File: src/rtl/aes_pkg.sv
// Shared AES reader definitions: block geometry and
// the reader FSM state encoding.
package aes_pkg;

    localparam int AES_BLOCK_BITS  = 128;
    localparam int BYTES_PER_BLOCK = 16;

    typedef enum logic [2:0] {
        RD_IDLE  = 3'd0,
        RD_FETCH = 3'd1,
        RD_DRAIN = 3'd2,
        RD_SEND  = 3'd3,
        RD_DONE  = 3'd4
    } rd_state_t;

endpackage

File: src/rtl/block_packer.sv
// 16-byte shift-left packer: the first byte shifted in
// ends up in the most significant byte of the block.
module block_packer
    import aes_pkg::*;
(
    input  logic                      clk,
    input  logic                      rst,
    input  logic                      i_clr,
    input  logic                      i_en,
    input  logic [7:0]                i_byte,
    output logic [AES_BLOCK_BITS-1:0] o_data
);

    logic [AES_BLOCK_BITS-1:0] r_data;

    // Clear has priority; otherwise shift a byte in from the bottom.
    always_ff @(posedge clk or posedge rst) begin
        if (rst) begin
            r_data <= '0;
        end else if (i_clr) begin
            r_data <= '0;
        end else if (i_en) begin
            r_data <= {r_data[AES_BLOCK_BITS-9:0], i_byte};
        end
    end

    assign o_data = r_data;

endmodule

File: src/rtl/image_block_reader.sv
// Streams an image from byte-wide memory as big-endian
// 128-bit blocks over a valid/ready interface.
module image_block_reader
    import aes_pkg::*;
#(
    parameter int IMG_BYTES = 4096,
    parameter int ADDR_W    = 12
) (
    input  logic                      clk,
    input  logic                      rst,
    input  logic                      start,
    output logic                      done,
    output logic                      busy,
    output logic                      mem_en,
    output logic [ADDR_W-1:0]         mem_addr,
    input  logic [7:0]                mem_rdata,
    output logic [AES_BLOCK_BITS-1:0] blk_data,
    output logic                      blk_valid,
    input  logic                      blk_ready
);

    localparam int NBLK  = IMG_BYTES / BYTES_PER_BLOCK;
    localparam int BLK_W = (ADDR_W > 4) ? ADDR_W - 4 : 1;
    localparam logic [BLK_W-1:0] LAST_BLK = BLK_W'(NBLK - 1);

    generate
        if (IMG_BYTES <= 0 || (IMG_BYTES % BYTES_PER_BLOCK) != 0 ||
            IMG_BYTES > (2 ** ADDR_W)) begin : g_bad_cfg
            $error("image_block_reader: bad IMG_BYTES/ADDR_W");
        end
    endgenerate

    rd_state_t         r_state, w_state;
    logic [3:0]        r_byte,  w_byte;
    logic [BLK_W-1:0]  r_blk,   w_blk;
    logic [ADDR_W-1:0] r_addr,  w_addr;
    logic              r_en,    w_en;
    logic              r_valid, w_valid;
    // High while mem_rdata holds a byte to be captured.
    logic              r_rd,    w_rd;
    logic              w_pk_clr;

    // State, counters and registered memory/handshake outputs.
    always_ff @(posedge clk or posedge rst) begin
        if (rst) begin
            r_state <= RD_IDLE;
            r_byte  <= '0;
            r_blk   <= '0;
            r_addr  <= '0;
            r_en    <= 1'b0;
            r_valid <= 1'b0;
            r_rd    <= 1'b0;
        end else begin
            r_state <= w_state;
            r_byte  <= w_byte;
            r_blk   <= w_blk;
            r_addr  <= w_addr;
            r_en    <= w_en;
            r_valid <= w_valid;
            r_rd    <= w_rd;
        end
    end

    // Next-state and next-output logic; start low mid-run aborts.
    always_comb begin
        w_state = r_state;
        w_byte  = r_byte;
        w_blk   = r_blk;
        w_addr  = r_addr;
        w_en    = 1'b0;
        w_valid = 1'b0;
        w_rd    = r_en;
        unique case (r_state)
            RD_IDLE: begin
                w_byte = '0;
                w_blk  = '0;
                w_addr = '0;
                if (start) begin
                    w_state = RD_FETCH;
                    w_en    = 1'b1;
                end
            end
            RD_FETCH, RD_DRAIN, RD_SEND: begin
                if (!start) begin
                    w_state = RD_IDLE;
                    w_byte  = '0;
                    w_blk   = '0;
                    w_addr  = '0;
                    w_rd    = 1'b0;
                end else if (r_state == RD_FETCH) begin
                    if (r_byte == 4'hF) begin
                        w_state = RD_DRAIN;
                    end else begin
                        w_en   = 1'b1;
                        w_byte = r_byte + 4'd1;
                        w_addr = r_addr + 1'b1;
                    end
                end else if (r_state == RD_DRAIN) begin
                    w_state = RD_SEND;
                    w_valid = 1'b1;
                end else if (blk_ready) begin
                    if (r_blk == LAST_BLK) begin
                        w_state = RD_DONE;
                    end else begin
                        w_state = RD_FETCH;
                        w_en    = 1'b1;
                        w_byte  = '0;
                        w_blk   = r_blk + 1'b1;
                        w_addr  = r_addr + 1'b1;
                    end
                end else begin
                    w_valid = 1'b1;
                end
            end
            RD_DONE: begin
                if (!start) begin
                    w_state = RD_IDLE;
                end
            end
            default: begin
                w_state = RD_IDLE;
            end
        endcase
    end

    // The packer is wiped whenever the reader sits idle.
    always_comb begin
        w_pk_clr = (r_state == RD_IDLE);
    end

    block_packer u_packer (
        .clk    (clk),
        .rst    (rst),
        .i_clr  (w_pk_clr),
        .i_en   (r_rd),
        .i_byte (mem_rdata),
        .o_data (blk_data)
    );

    assign done      = (r_state == RD_DONE);
    assign busy      = (r_state == RD_FETCH) ||
                       (r_state == RD_DRAIN) ||
                       (r_state == RD_SEND);
    assign mem_en    = r_en;
    assign mem_addr  = r_addr;
    assign blk_valid = r_valid;

endmodule

File: config.mk
export PLATFORM = asap7
export DESIGN_NAME = image_block_reader
export DESIGN_NICKNAME = d
export VERILOG_FILES = /design/src/rtl/aes_pkg.sv /design/src/rtl/block_packer.sv /design/src/rtl/image_block_reader.sv
export SDC_FILE = /design/constraint.sdc
export NUM_CORES = 1
export LEC_CHECK = 0
export BUFFER_PORTS_ARGS = -buffer_cell BUFx4_ASAP7_75t_R
export CAP_MARGIN = 20
export CORE_MARGIN = 1
export CORE_UTILIZATION = 52
export CORNER = WC
export DETAILED_ROUTE_END_ITERATION = 6
export PLACE_DENSITY = 0.76
export SLEW_MARGIN = 25
export SYNTH_ARGS = -nofsm -noshare
export SYNTH_HDL_FRONTEND = slang
export SYNTH_SLANG_ARGS = --single-unit
File: constraint.sdc
# times in ps, capacitances in fF
create_clock -name clk -period 860 [get_ports clk]
set_input_delay 0 -clock clk [delete_from_list [all_inputs] [get_ports clk]]
set_output_delay 0 -clock clk [all_outputs]
set_load 2 [all_outputs]
; ---- Yosys cells after proc, flatten, opt, wreduce, memory -nomap -nowiden
; Cells that the tools add are included.
[op_classes]
addsub = 3
n_eq_ne = 18
mux = 46
n_reduce_logical = 9
[ops]
columns = operator, n
row1 = 2-to-1 mux 128 bit, 2
row2 = 2-to-1 mux 12 bit, 6
row3 = 2-to-1 mux 8 bit, 5
row4 = 2-to-1 mux 3 bit, 8
row5 = 2-to-1 mux 4 bit, 6
row6 = one-hot mux 12 bit (2 select lines), 1
row7 = "!= test 4 bit, second input constant", 5
row8 = one-hot mux 8 bit (2 select lines), 1
row9 = 2-to-1 mux 1 bit, 14
row10 = "adder 12 x 1 -> 12 bit, second input constant", 1
row11 = "!= test 3 bit, second input constant", 4
row12 = AND reduction 5 bit, 2
row13 = one-hot mux 3 bit (3 select lines), 1
row14 = "adder 8 x 1 -> 8 bit, second input constant", 1
row15 = "equality test 8 bit, second input constant", 1
row16 = one-hot mux 4 bit (2 select lines), 1
row17 = "equality test 3 x 2 -> 1 bit, second input constant", 2
row18 = "!= test 5 bit, second input constant", 1
row19 = "adder 4 x 1 -> 4 bit, second input constant", 1
row20 = "equality test 4 bit, second input constant", 1
row21 = "!= test 2 bit, second input constant", 2
row22 = AND reduction 4 bit, 1
row23 = nonzero test 2 bit, 2
row24 = "equality test 3 x 1 -> 1 bit, second input constant", 1
row25 = other kinds (5), 6
[word_totals]
register_bits = 158
input_bits = 12
output_inout_bits = 144
wordCells = 84

; ---- Longest topological paths before layout
; Gate-level depths: netlist of the first run.
[logic_depth]
ltp_word = 7
depth_mapped = 7
depth_no_buf = 5

; ---- Modules after synthesis
; From an unflattened synthesis of the first run, not the netlist that was laid out.
[unflattened]
hier_cells = 896
area_unflattened_um2 = 130.316
[by_module_without_submodules]
columns = mod, instances, cells_each, area_each_um2, seq_area_each_um2
row1 = block_packer, 1, 686, 101.885, 48.522
row2 = image_block_reader, 1, 210, 28.431, 11.372

; ---- Worst setup path before layout of the first run
; OpenSTA, ideal clock, no wires.
[synth_timing]
path_kind = register to register
startpoint = reg r_blk[0]
endpoint = reg r_addr[5] (netlist: mem_addr[5])
setup_time_ps = 37.8
t_arrival_ps = 398.2
t_required_ps = 822.2
setup_slack_ps = 424.1
path_stages_with_launch = 7
path_buffers = 1
synth_period_minus_slack_ps = 435.9
path_cell_list = DFFASRHQNx1 > OR4x2 > OAI21x1 > AOI211x1 > BUFx6f > AO21x1 > OAI21x1
[synth_via]
elab_chain_len = 3
[synth_rtl]
columns = item, line_no
row1 = "start, declared", image_block_reader.sv:35  ; logic [BLK_W-1:0] r_blk, w_blk;
row2 = "start signal, assigned", image_block_reader.sv:56  ; r_blk <= w_blk;
row3 = equality test 8 bit, image_block_reader.sv:102  ; if (r_blk == LAST_BLK) begin
row4 = != test 4 bit (no line), --
row5 = AND reduction 5 bit (no line), --
row6 = "end signal, assigned", image_block_reader.sv:57  ; r_addr <= w_addr;
row7 = "end, declared", image_block_reader.sv:36  ; logic [ADDR_W-1:0] r_addr, w_addr;
; No other way between the ends.
; A chain may end at the register's enable or synchronous reset.

; ---- Worst setup path after layout of the first run
[layout_timing]
startpoint = reg r_state[1]
endpoint = reg u_packer.r_data[49] (netlist: u_packer.o_data[49])
[layout_via]
elab_chain_len = 2
elab_cells_between_ends = 3
classes_between = 1 x mux / 2 x reduce/logical
[layout_rtl]
columns = item, line_no
row1 = "start, declared", image_block_reader.sv:33  ; rd_state_t r_state, w_state;
row2 = "start signal, assigned", image_block_reader.sv:54  ; r_state <= w_state;
row3 = zero test 3 bit *, image_block_reader.sv:128  ; w_pk_clr = (r_state == RD_IDLE);
row4 = 2-to-1 mux 128 bit / nonzero test 2 bit (equally long branches), --
row5 = "end signal, assigned", block_packer.sv:23  ; r_data <= {r_data[AES_BLOCK_BITS-9:0], i_byte};
row6 = "end, declared", block_packer.sv:14  ; logic [AES_BLOCK_BITS-1:0] r_data;
; Every way passes the cells marked *; elsewhere a longest branch is shown, timed or not.

==> out/metrics.cfg, run 1 <==
[outcome]
status = completed

[floorplan]
die-area_um2 = 292
die_y_um = 17.1
row_count = 55
ios = 156
core_region_area_um2 = 224
initial_core_util_pct = 53.0
die_w_um = 17.1

[global_routing]
grt_pass1_wl_mm = 3.70
grt_pass1_vias = 7165
grt_max_degree = 69
grt_overflow = 0
grt_usage_pct = 9.70

[pwr]
powerDensity_nw_per_um2 = 3320
internal_power_w = 0.000303
p_leak_nw = 1590
peakVddDrop_mv = 1.37
switchingPower_w = 0.000166
pwr-share-comb_pct = 32.9
pwr-share-seq_pct = 34.9
finalPower_w = 0.000471
clockPowerShare_pct = 32.2
switching_share_pct = 35.4

[yosys]
synth.avg_cell_area_um2 = 0.136
yosys-top-cells-area = DFFASRHQNx1 51%, OA211x2 12%, BUFx2 10%, NAND2x1 9.7%, INVx1 5.6%
yosysWarnings = 1
yosysMostFrequentCell = BUFx2
syn_area_um2 = 119
yosysUniqueCellTypes = 32
synth_top_area_share_pct = 50.5
syn_inst = 870
synth-async-reset-ratio_pct = 100
synth-seq-cells = 158
synth_ff_type = DFFASRHQNx1
synth_top_area_cell = DFFASRHQNx1
synth_common_cells = 168 x BUFx2, 158 x DFFASRHQNx1, 151 x INVx1, 131 x NAND2x1, 122 x OA211x2
yosysSeqAreaShare_pct = 50.5

[sta]
period_share_pct = 63.9
drv_slew = 0
final.setup_skew_ps = 8.64
rsz0062_at_grt = false
setup_viol = 0
period_minus_slack_ps = 549
hold_violations = 0
slew_headroom_pct = 32.0
tightest_slew_ps = 218
max_freq_mhz = 1820
fin_tns_setup_ps = 0

[layout]
area_growth_pct = 19.7
nFillCells = 1213
layout-drive-gt1-share_pct = 36.2
antenna_cells = 0
final_cell_area_um2 = 142
nets = 1091

[detailed_routing]
dr.pass1.iters = 4
vias = 8018
remaining_drc_errors = 0
initialDrtViolationCount = 334
wl_mm = 2.34
via_per_inst = 6.67
ant_nets = 0
wl_per_cell_um = 1.94

[setup_path]
worstRegToRegCells = 4
cp.required_ps = 951
crit_path_start_kind = register
cp.arrival_ps = 640
cp-end-kind = register
critPathMaxFanout = 48
crit_type = register to register

[clock_network]
cts_made_buffers = 17
htreeDepth = 4
cts-root-buf = BUFx4
cts_tree = done
cts_setup_buffers = 0
clk_latency_ps = 124
cts_max_path_buffers = 2
clkSlewWorstSetupHoldPaths_ps = 25
cts.sinks = 158

[placed_design]
placed_cell_area_um2 = 133
place_congestion = 0.548
dpl.hpwl_mm = 1.65
io_buffers = 155

[worst_hold_path]
hold-path-cell-count = 6
hold_path.class = input port to register

[flow_run]
drv_cap = 0

## layer usage
layer  wire length [µm]  vias to the layer above  track usage [%]
M1                    -                     2936                -
M2                  881                     4463             23.3
M3                 1170                      516             18.9
M4                  203                      103             2.65
M5                   79                        0             3.01
M6                    0                        0                0
M7                    0                        -                0
## worst max-delay path, stage by stage, from the launching register on
cell,delay (ps)
DFFASRHQNx1,139
NAND2x1,62
OR2x2,126
BUFx3,110
OA211x2,64
## worst paths after layout
| kind | startpoint | slack [ps] | endpoint |
|---|---|---|---|
| worst max-delay path | r_state[1] | 311 | u_packer.o_data[49] |
| max in group asynchronous | rst | 654 | u_packer.o_data[71] |
| worst max register to register | r_state[1] | 311 | u_packer.o_data[49] |
| min in group asynchronous | rst | 14 | r_blk[6] |
| worst min-delay path | blk_ready | 9 | r_state[0] |
| worst min register to register | mem_en | 81 | r_rd |
## cell families after synthesis
kind of cell / Yosys count / synth area share, %
DFF: 158 / 50.5
buffers and inverters: 324 / 16.3
and+or+nand+nor: 200 / 15.1
other: 1 / 0.0369
AOI/OAI and AO/OA: 187 / 18.1
## timing repair
item,in CTS,in global routing
setup endpoints to repair,0,0
hold buffers,35,1
endpoints found under the hold margin,85,1
## area by class of cell
class / instances / area [µm²] / area share [%]
sequential: 158 / 59.9 / 42.2
multi-input combinational: 387 / 39.3 / 27.7
timing repair buffer: 205 / 20.3 / 14.3
tie: 158 / 6.91 / 4.87
inverter: 152 / 6.75 / 4.76
clock buffer: 20 / 3.85 / 2.71
tap: 110 / 3.21 / 2.26
clock inverter: 12 / 1.68 / 1.18
## through the flow
step           setup WS, ps  cells  hold slack [ps]  util, %
2_1_floorplan           103   1027             26.0        -
3_3_place_gp            327   1129             66.6     59.3
3_5_place_dp            320   1132             67.2     59.5
4_1_cts                 317   1199            0.531     63.1
5_1_grt                 291   1202             2.33     63.4
6_report                311   1202             9.36     63.4
## power by group through the flow
stage	clock network, W	registers (W)	logic [W]
5_1_grt	0.000158	0.000165	0.000163
6_report	0.000152	0.000164	0.000155
2_1_floorplan	0	0.000164	0.000122
4_1_cts	0.000153	0.000164	0.000154
3_3_place_gp	0	0.000166	0.000149
3_5_place_dp	0	0.000166	0.000151
## registers in the layout, indices dropped and copies added (netlist names)
name and count:
blk_valid 1, mem_addr 12, mem_en 1, r_blk 8
r_byte 4, r_rd 1, r_state 3, u_packer.o_data 128
## layout by cell type, fill, tap and decap left out, drive strengths merged
cell type and n:
AO211 1, OR2 3, AND4 5, OAI21 16
AO32 2, AO31 1, BUF 225, DFFASRHQN 158
AO21 28, AOI22 1, OR3 12, OR4 4
TIEHI 158, AND5 4, AND3 7, CKINVDC 2
AND2 19, OR5 1, AO221 5, NAND2 132
AOI211 2, NOR2 13, OA211 122, AOI21 3
OA21 6, INV 162
(Power assumes the default switching activity.)
==> run 2, diff against run 1 <==
- clock period: 860 -> 561 ps (I/O delays scaled with it)
==> run 2 against run 1 <==
  * Critical path type unchanged
  * Non-clock buffer count stayed put
  * Final area hardly changed
  * Global-route usage is 0.091 points lower
  * Combinational power is 51% higher
  * Critical endpoint is now mem_addr[6]
  * Fmax is 14% higher
  * Via count is 0.49% higher
  * Worst setup slack worse by 230 ps
  * Wire length is 0.68% higher
==> out/metrics.cfg, run 2 (synthesized netlist as in run 1, its figures left out) <==
[outcome]
status = completed

[clock_network]
cts_tree = done
cts.sinks = 158  ; unchanged
cts_hold_buf = 37  ; +5.7%
cts-root-buf = BUFx4
cts_setup_buffers = 0  ; unchanged
clkSlewWorstSetupHoldPaths_ps = 27  ; +3 ps
cts_max_path_buffers = 2  ; unchanged
cts_made_buffers = 17  ; unchanged
htreeDepth = 4  ; unchanged
clk_latency_ps = 125  ; about the same

[sta]
period_minus_slack_ps = 483  ; -65.7 ps
worst_slack_ps = 77.5  ; -233 ps
final.setup_skew_ps = 9.96  ; +1.32 ps
slew_headroom_pct = 45.6  ; +14 points
drv_slew = 0  ; unchanged
period_share_pct = 86.2  ; +22 points
hold_violations = 0  ; unchanged
fin_tns_setup_ps = 0  ; unchanged
holdWs_ps = 19.7  ; +10.4 ps
tightest_slew_ps = 174  ; -43.8 ps
rsz0062_at_grt = false
max_freq_mhz = 2070  ; +14%
setup_viol = 0  ; unchanged

[floorplan]
ios = 156  ; unchanged
initial_core_util_pct = 53.0  ; unchanged
row_count = 55  ; unchanged
die_y_um = 17.1  ; unchanged
die-area_um2 = 292  ; unchanged
core_region_area_um2 = 224  ; unchanged
die_w_um = 17.1  ; unchanged

[setup_path]
crit_type = register to register
cp.arrival_ps = 571  ; -69 ps
cp.required_ps = 649  ; -302 ps
worstRegToRegCells = 6  ; +2
critPathMaxFanout = 13  ; -73%
crit_path_start_kind = register
r2r_setup_slack_ps = 78  ; -233 ps
cp-end-kind = register

[layout]
nFillCells = 1161  ; -4.3%
nets = 1091  ; unchanged
most-common-layout-cells = 158 x DFFASRHQNx1, 158 x TIEHIx1, 156 x BUFx4
final_util_pct = 63.5  ; about the same
fin_cells = 1202  ; unchanged
layout-drive-gt1-share_pct = 36.2  ; unchanged
antenna_cells = 0  ; unchanged
largest_reg_flops = 128  ; unchanged
area_growth_pct = 19.8  ; about the same

[global_routing]
grt_pass1_vias = 7157  ; -0.11%
grt_pass1_wl_mm = 3.69  ; -0.49%
grt_usage_pct = 9.61  ; -0.091 points
grt_overflow = 0  ; unchanged
grt_max_degree = 73  ; +5.8%

[placed_design]
pre_cts_slack_ps = 89.6  ; -230 ps
post-place-cells = 1133  ; +0.088%
place_congestion = 0.542  ; -1.1%
io_buffers = 155  ; unchanged
dpl.hpwl_mm = 1.68  ; +2.1%

[detailed_routing]
wl_m4_um = 212  ; +4.4%
wl_m2_um = 884  ; +0.34%
wl_m3_mm = 1.18  ; +1.0%
initialDrtViolationCount = 272  ; -19%
via_per_inst = 6.70  ; +0.49%
wl_mm = 2.35  ; +0.68%
dr.pass1.iters = 4  ; unchanged
ant_nets = 0  ; unchanged
vias = 8057  ; +0.49%
remaining_drc_errors = 0  ; unchanged
wl_per_cell_um = 1.96  ; +0.68%

[pwr]
powerDensity_nw_per_um2 = 5090  ; +53%
p_leak_nw = 1580  ; -0.37%
peakVddDrop_mv = 2.07  ; +51%

[flow_run]
drv_cap = 0  ; unchanged

[worst_hold_path]
hold-path-cell-count = 7  ; +1
hold_path.class = input port to register

==> run 2: path summary, 6_finish.rpt <==
path                                            end        from
worst max-delay path                    mem_addr[6]  r_state[0]
worst min-delay path                     r_state[0]   blk_ready
worst max register to register          mem_addr[6]  r_state[0]
worst min register to register                 r_rd      mem_en
max in group asynchronous       u_packer.o_data[75]         rst
min in group asynchronous       u_packer.o_data[40]         rst
==> run 2: area by class of cell <==
cell class,instances,area [µm²],share of cell area (%)
clock inverter,11,1.84,1.29
timing repair buffer,205,20.0,14.1
tap,110,3.21,2.26
clock buffer,21,4.07,2.86
tie,158,6.91,4.87
sequential,158,59.9,42.2
inverter,152,6.78,4.77
multi-input combinational,387,39.3,27.7
==> run 2: metal layers <==
metal | GRT usage (%) | share of wire, % | vias up
M4 | 2.98 | 9.0 | 101
M3 | 19.1 | 50 | 493
M7 | 0 | 0 | -
M5 | 2.52 | 3.0 | 0
M6 | 0 | 0 | 0
M2 | 22.7 | 38 | 4527
M1 | - | - | 2936
==> run 2: through the flow <==
step	area, µm²	total power (W)
2_1_floorplan	125	0.000438
3_3_place_gp	133	0.000484
3_5_place_dp	133	0.000485
4_1_cts	142	0.000726
5_1_grt	142	0.000748
6_report	142	0.000723
==> run 2: where the power goes <==
part | switching, W | total [W] | internal, W
logic | 0.000118 | 0.000234 | 0.000115
clock network | 0.000109 | 0.000237 | 0.000128
registers | 0.0000269 | 0.000252 | 0.000225
total | 0.000254 | 0.000723 | 0.000467
==> run 2: worst max-delay path: stages (launching register included) <==
cell	delay [ps]
DFFASRHQNx1	129
NAND2x1	61
AND3x1	99
BUFx2	79
OAI21x1	25
AO21x1	38
OAI21x1	13
==> run 3, diff against run 2 <==
- CORE_ASPECT_RATIO: default -> 1.4
==> run 3 against run 2 <==
  * Sequential share of layout area about the same
  * First-iteration DRC count increased by 21%
  * Combinational power about the same
  * Register-to-register slack improved by 10 ps
  * Critical endpoint is now mem_addr[3]
==> out/metrics.cfg, run 3 (synthesized netlist as in run 1, its figures left out) <==
[placed_design]
place_congestion = 0.552  ; +1.8%
dpl.hpwl_mm = 1.65  ; -1.9%
pre_cts_slack_ps = 96.4  ; +6.78 ps
io_buffers = 155  ; unchanged
post-place-cells = 1153  ; +1.8%

[pwr]
p_leak_nw = 1580  ; about the same
internal_power_w = 0.000469  ; +0.47%
peakVddDrop_mv = 1.87  ; -9.5%
switchingPower_w = 0.000247  ; -2.6%
clockPowerShare_pct = 32.4  ; -0.3 points
switching_share_pct = 34.4  ; -0.70 points
pwr-share-seq_pct = 35.0  ; about the same
pwr-share-comb_pct = 32.6  ; +0.2 points
powerDensity_nw_per_um2 = 5060  ; -0.53%

[layout]
most-common-layout-cells = 158 x DFFASRHQNx1, 158 x TIEHIx1, 156 x BUFx4
nFillCells = 1157  ; -0.34%
antenna_cells = 0  ; unchanged
layout-drive-gt1-share_pct = 36.2  ; unchanged
fin_cells = 1222  ; +1.7%
area_growth_pct = 19.7  ; about the same
largest_reg_flops = 128  ; unchanged
nets = 1091  ; unchanged

[flow_run]
drv_cap = 0  ; unchanged

[sta]
drv_slew = 0  ; unchanged
final.setup_skew_ps = 8.00  ; -1.95 ps
tightest_slew_ps = 200  ; +25.8 ps
worst_slack_ps = 87.7  ; +10.2 ps
max_freq_mhz = 2110  ; +2.2%
holdWs_ps = 19.3  ; -0.417 ps
fin_tns_setup_ps = 0  ; unchanged
hold_violations = 0  ; unchanged
period_share_pct = 84.4  ; -1.8 points
rsz0062_at_grt = false
setup_viol = 0  ; unchanged
period_minus_slack_ps = 473  ; -10.2 ps
slew_headroom_pct = 37.6  ; -8.1 points

[floorplan]
die_w_um = 14.8  ; -14%
die-area_um2 = 293  ; +0.30%
core_region_area_um2 = 223  ; -0.46%
ios = 156  ; unchanged
die_y_um = 19.9  ; +16%
row_count = 65  ; +18%
initial_core_util_pct = 53.2  ; +0.24 points

[setup_path]
cp_num_buf_inv = 1  ; unchanged
max_stage_delay_ps = 134  ; +6 ps
cp_top_family = simple AND/OR/NAND/NOR gates
critPathMaxFanout = 14  ; +1
cp.arrival_ps = 566  ; -6 ps
cp-end-kind = register
r2r_setup_slack_ps = 88  ; +10 ps
crit_path_start_kind = register
cp.required_ps = 653  ; +5 ps
crit_chain = NAND2x1 > NOR2x1 > AOI211x1 > BUFx2 > AND2x2 > AO221x1
crit_type = register to register
critPathSlowestCell = DFFASRHQNx1

[detailed_routing]
wl_per_cell_um = 1.91  ; -2.6%
via_per_inst = 6.50  ; -3.1%
wl_m3_mm = 1.21  ; +2.3%
dr.pass1.iters = 4  ; unchanged
wl_m4_um = 245  ; +16%
remaining_drc_errors = 0  ; unchanged
wl_mm = 2.33  ; -1.0%
initialDrtViolationCount = 330  ; +21%
vias = 7940  ; -1.5%
ant_nets = 0  ; unchanged
wl_m2_um = 786  ; -11%

[clock_network]
cts_tree = done
cts_max_path_buffers = 2  ; unchanged
htreeDepth = 4  ; unchanged
cts-root-buf = BUFx4
cts_made_buffers = 17  ; unchanged
cts.sinks = 158  ; unchanged
clkSlewWorstSetupHoldPaths_ps = 24  ; -3 ps
clk_latency_ps = 125  ; about the same

[global_routing]
grt_pass1_vias = 7198  ; +0.57%
grt_max_degree = 83  ; +14%
grt_usage_pct = 9.79  ; +0.19 points
grt_pass1_wl_mm = 3.64  ; -1.2%
grt_overflow = 0  ; unchanged

[outcome]
status = completed

[worst_hold_path]
hold_path.class = input port to async pin

run 3: cell types whose count changed in the layout (fill, tap and decap cells not counted):
cell / previous run / this run
BUFx10: 16 / 19
BUFx2: 40 / 39
BUFx3: 1 / 3
BUFx6f: 4 / 3
BUFx8: 4 / 2
CKINVDCx5p33: 1 / 0
CKINVDCx6p67: 2 / 0
INVx3: 1 / 3
INVx4: 2 / 3
INVx6: 4 / 3
run 3: final timing paths:
check	depth (start not counted)	endpoint	from
max reg2reg	6	mem_addr[3]	r_state[2]
min reg2reg	1	r_rd	mem_en
max	6	mem_addr[3]	r_state[2]
max in group asynchronous	6	u_packer.o_data[45]	rst
min in group clk	6	u_packer.o_data[2]	mem_rdata[2]
min	6	u_packer.o_data[2]	rst
run 3: worst reg2reg max path: stages (launching register included):
cell	delay [ps]
DFFASRHQNx1	134
NAND2x1	72
NOR2x1	40
AOI211x1	26
BUFx2	69
AND2x2	57
AO221x1	42
run 3: layout make-up:
type                    count  area (µm²)  share of cell area [%]
clock buffers              22        4.23                    2.98
clock inverters            10       0.933                   0.658
inverters                 152        6.78                    4.78
multi-input cells         387        39.3                    27.7
flip-flops and latches    158        59.9                    42.2
well taps                 130        3.79                    2.67
tie cells                 158        6.91                    4.87
repair buffers            205        20.0                    14.1
run 3: power by group through the flow:
stage	sequential (W)	combinational (W)	clock (W)
after detailed placement	0.000255	0.000230	0
after global placement	0.000255	0.000229	0
after CTS	0.000252	0.000236	0.000236
final	0.000251	0.000234	0.000233
after floorplan	0.000251	0.000187	0
after global routing	0.000254	0.000247	0.000243
run 3: metal layers:
layer / up-vias / share of wire [%] / global-route usage, %
M1: 2936 / - / -
M2: 4424 / 34 / 21.9
M3: 489 / 52 / 20.2
M4: 91 / 11 / 3.05
M5: 0 / 3.7 / 2.92
M6: 0 / 0 / 0
M7: - / 0 / 0
run 3: per-stage QoR:
step                      cell area [µm²]  total power (W)  utilization [%]
after global placement                134         0.000484             60.1
after global routing                  142         0.000744             63.7
after CTS                             142         0.000723             63.7
after detailed placement              134         0.000486             60.1
final                                 142         0.000718             63.7
after floorplan                       125         0.000438                -
run 3: what timing repair did:
action / 4_1_cts / 5_1_grt
hold endpoints to repair: 101 / 0
setup buffers: 0 / 0
setup endpoints to repair: 0 / 0
hold buffers: 37 / 0
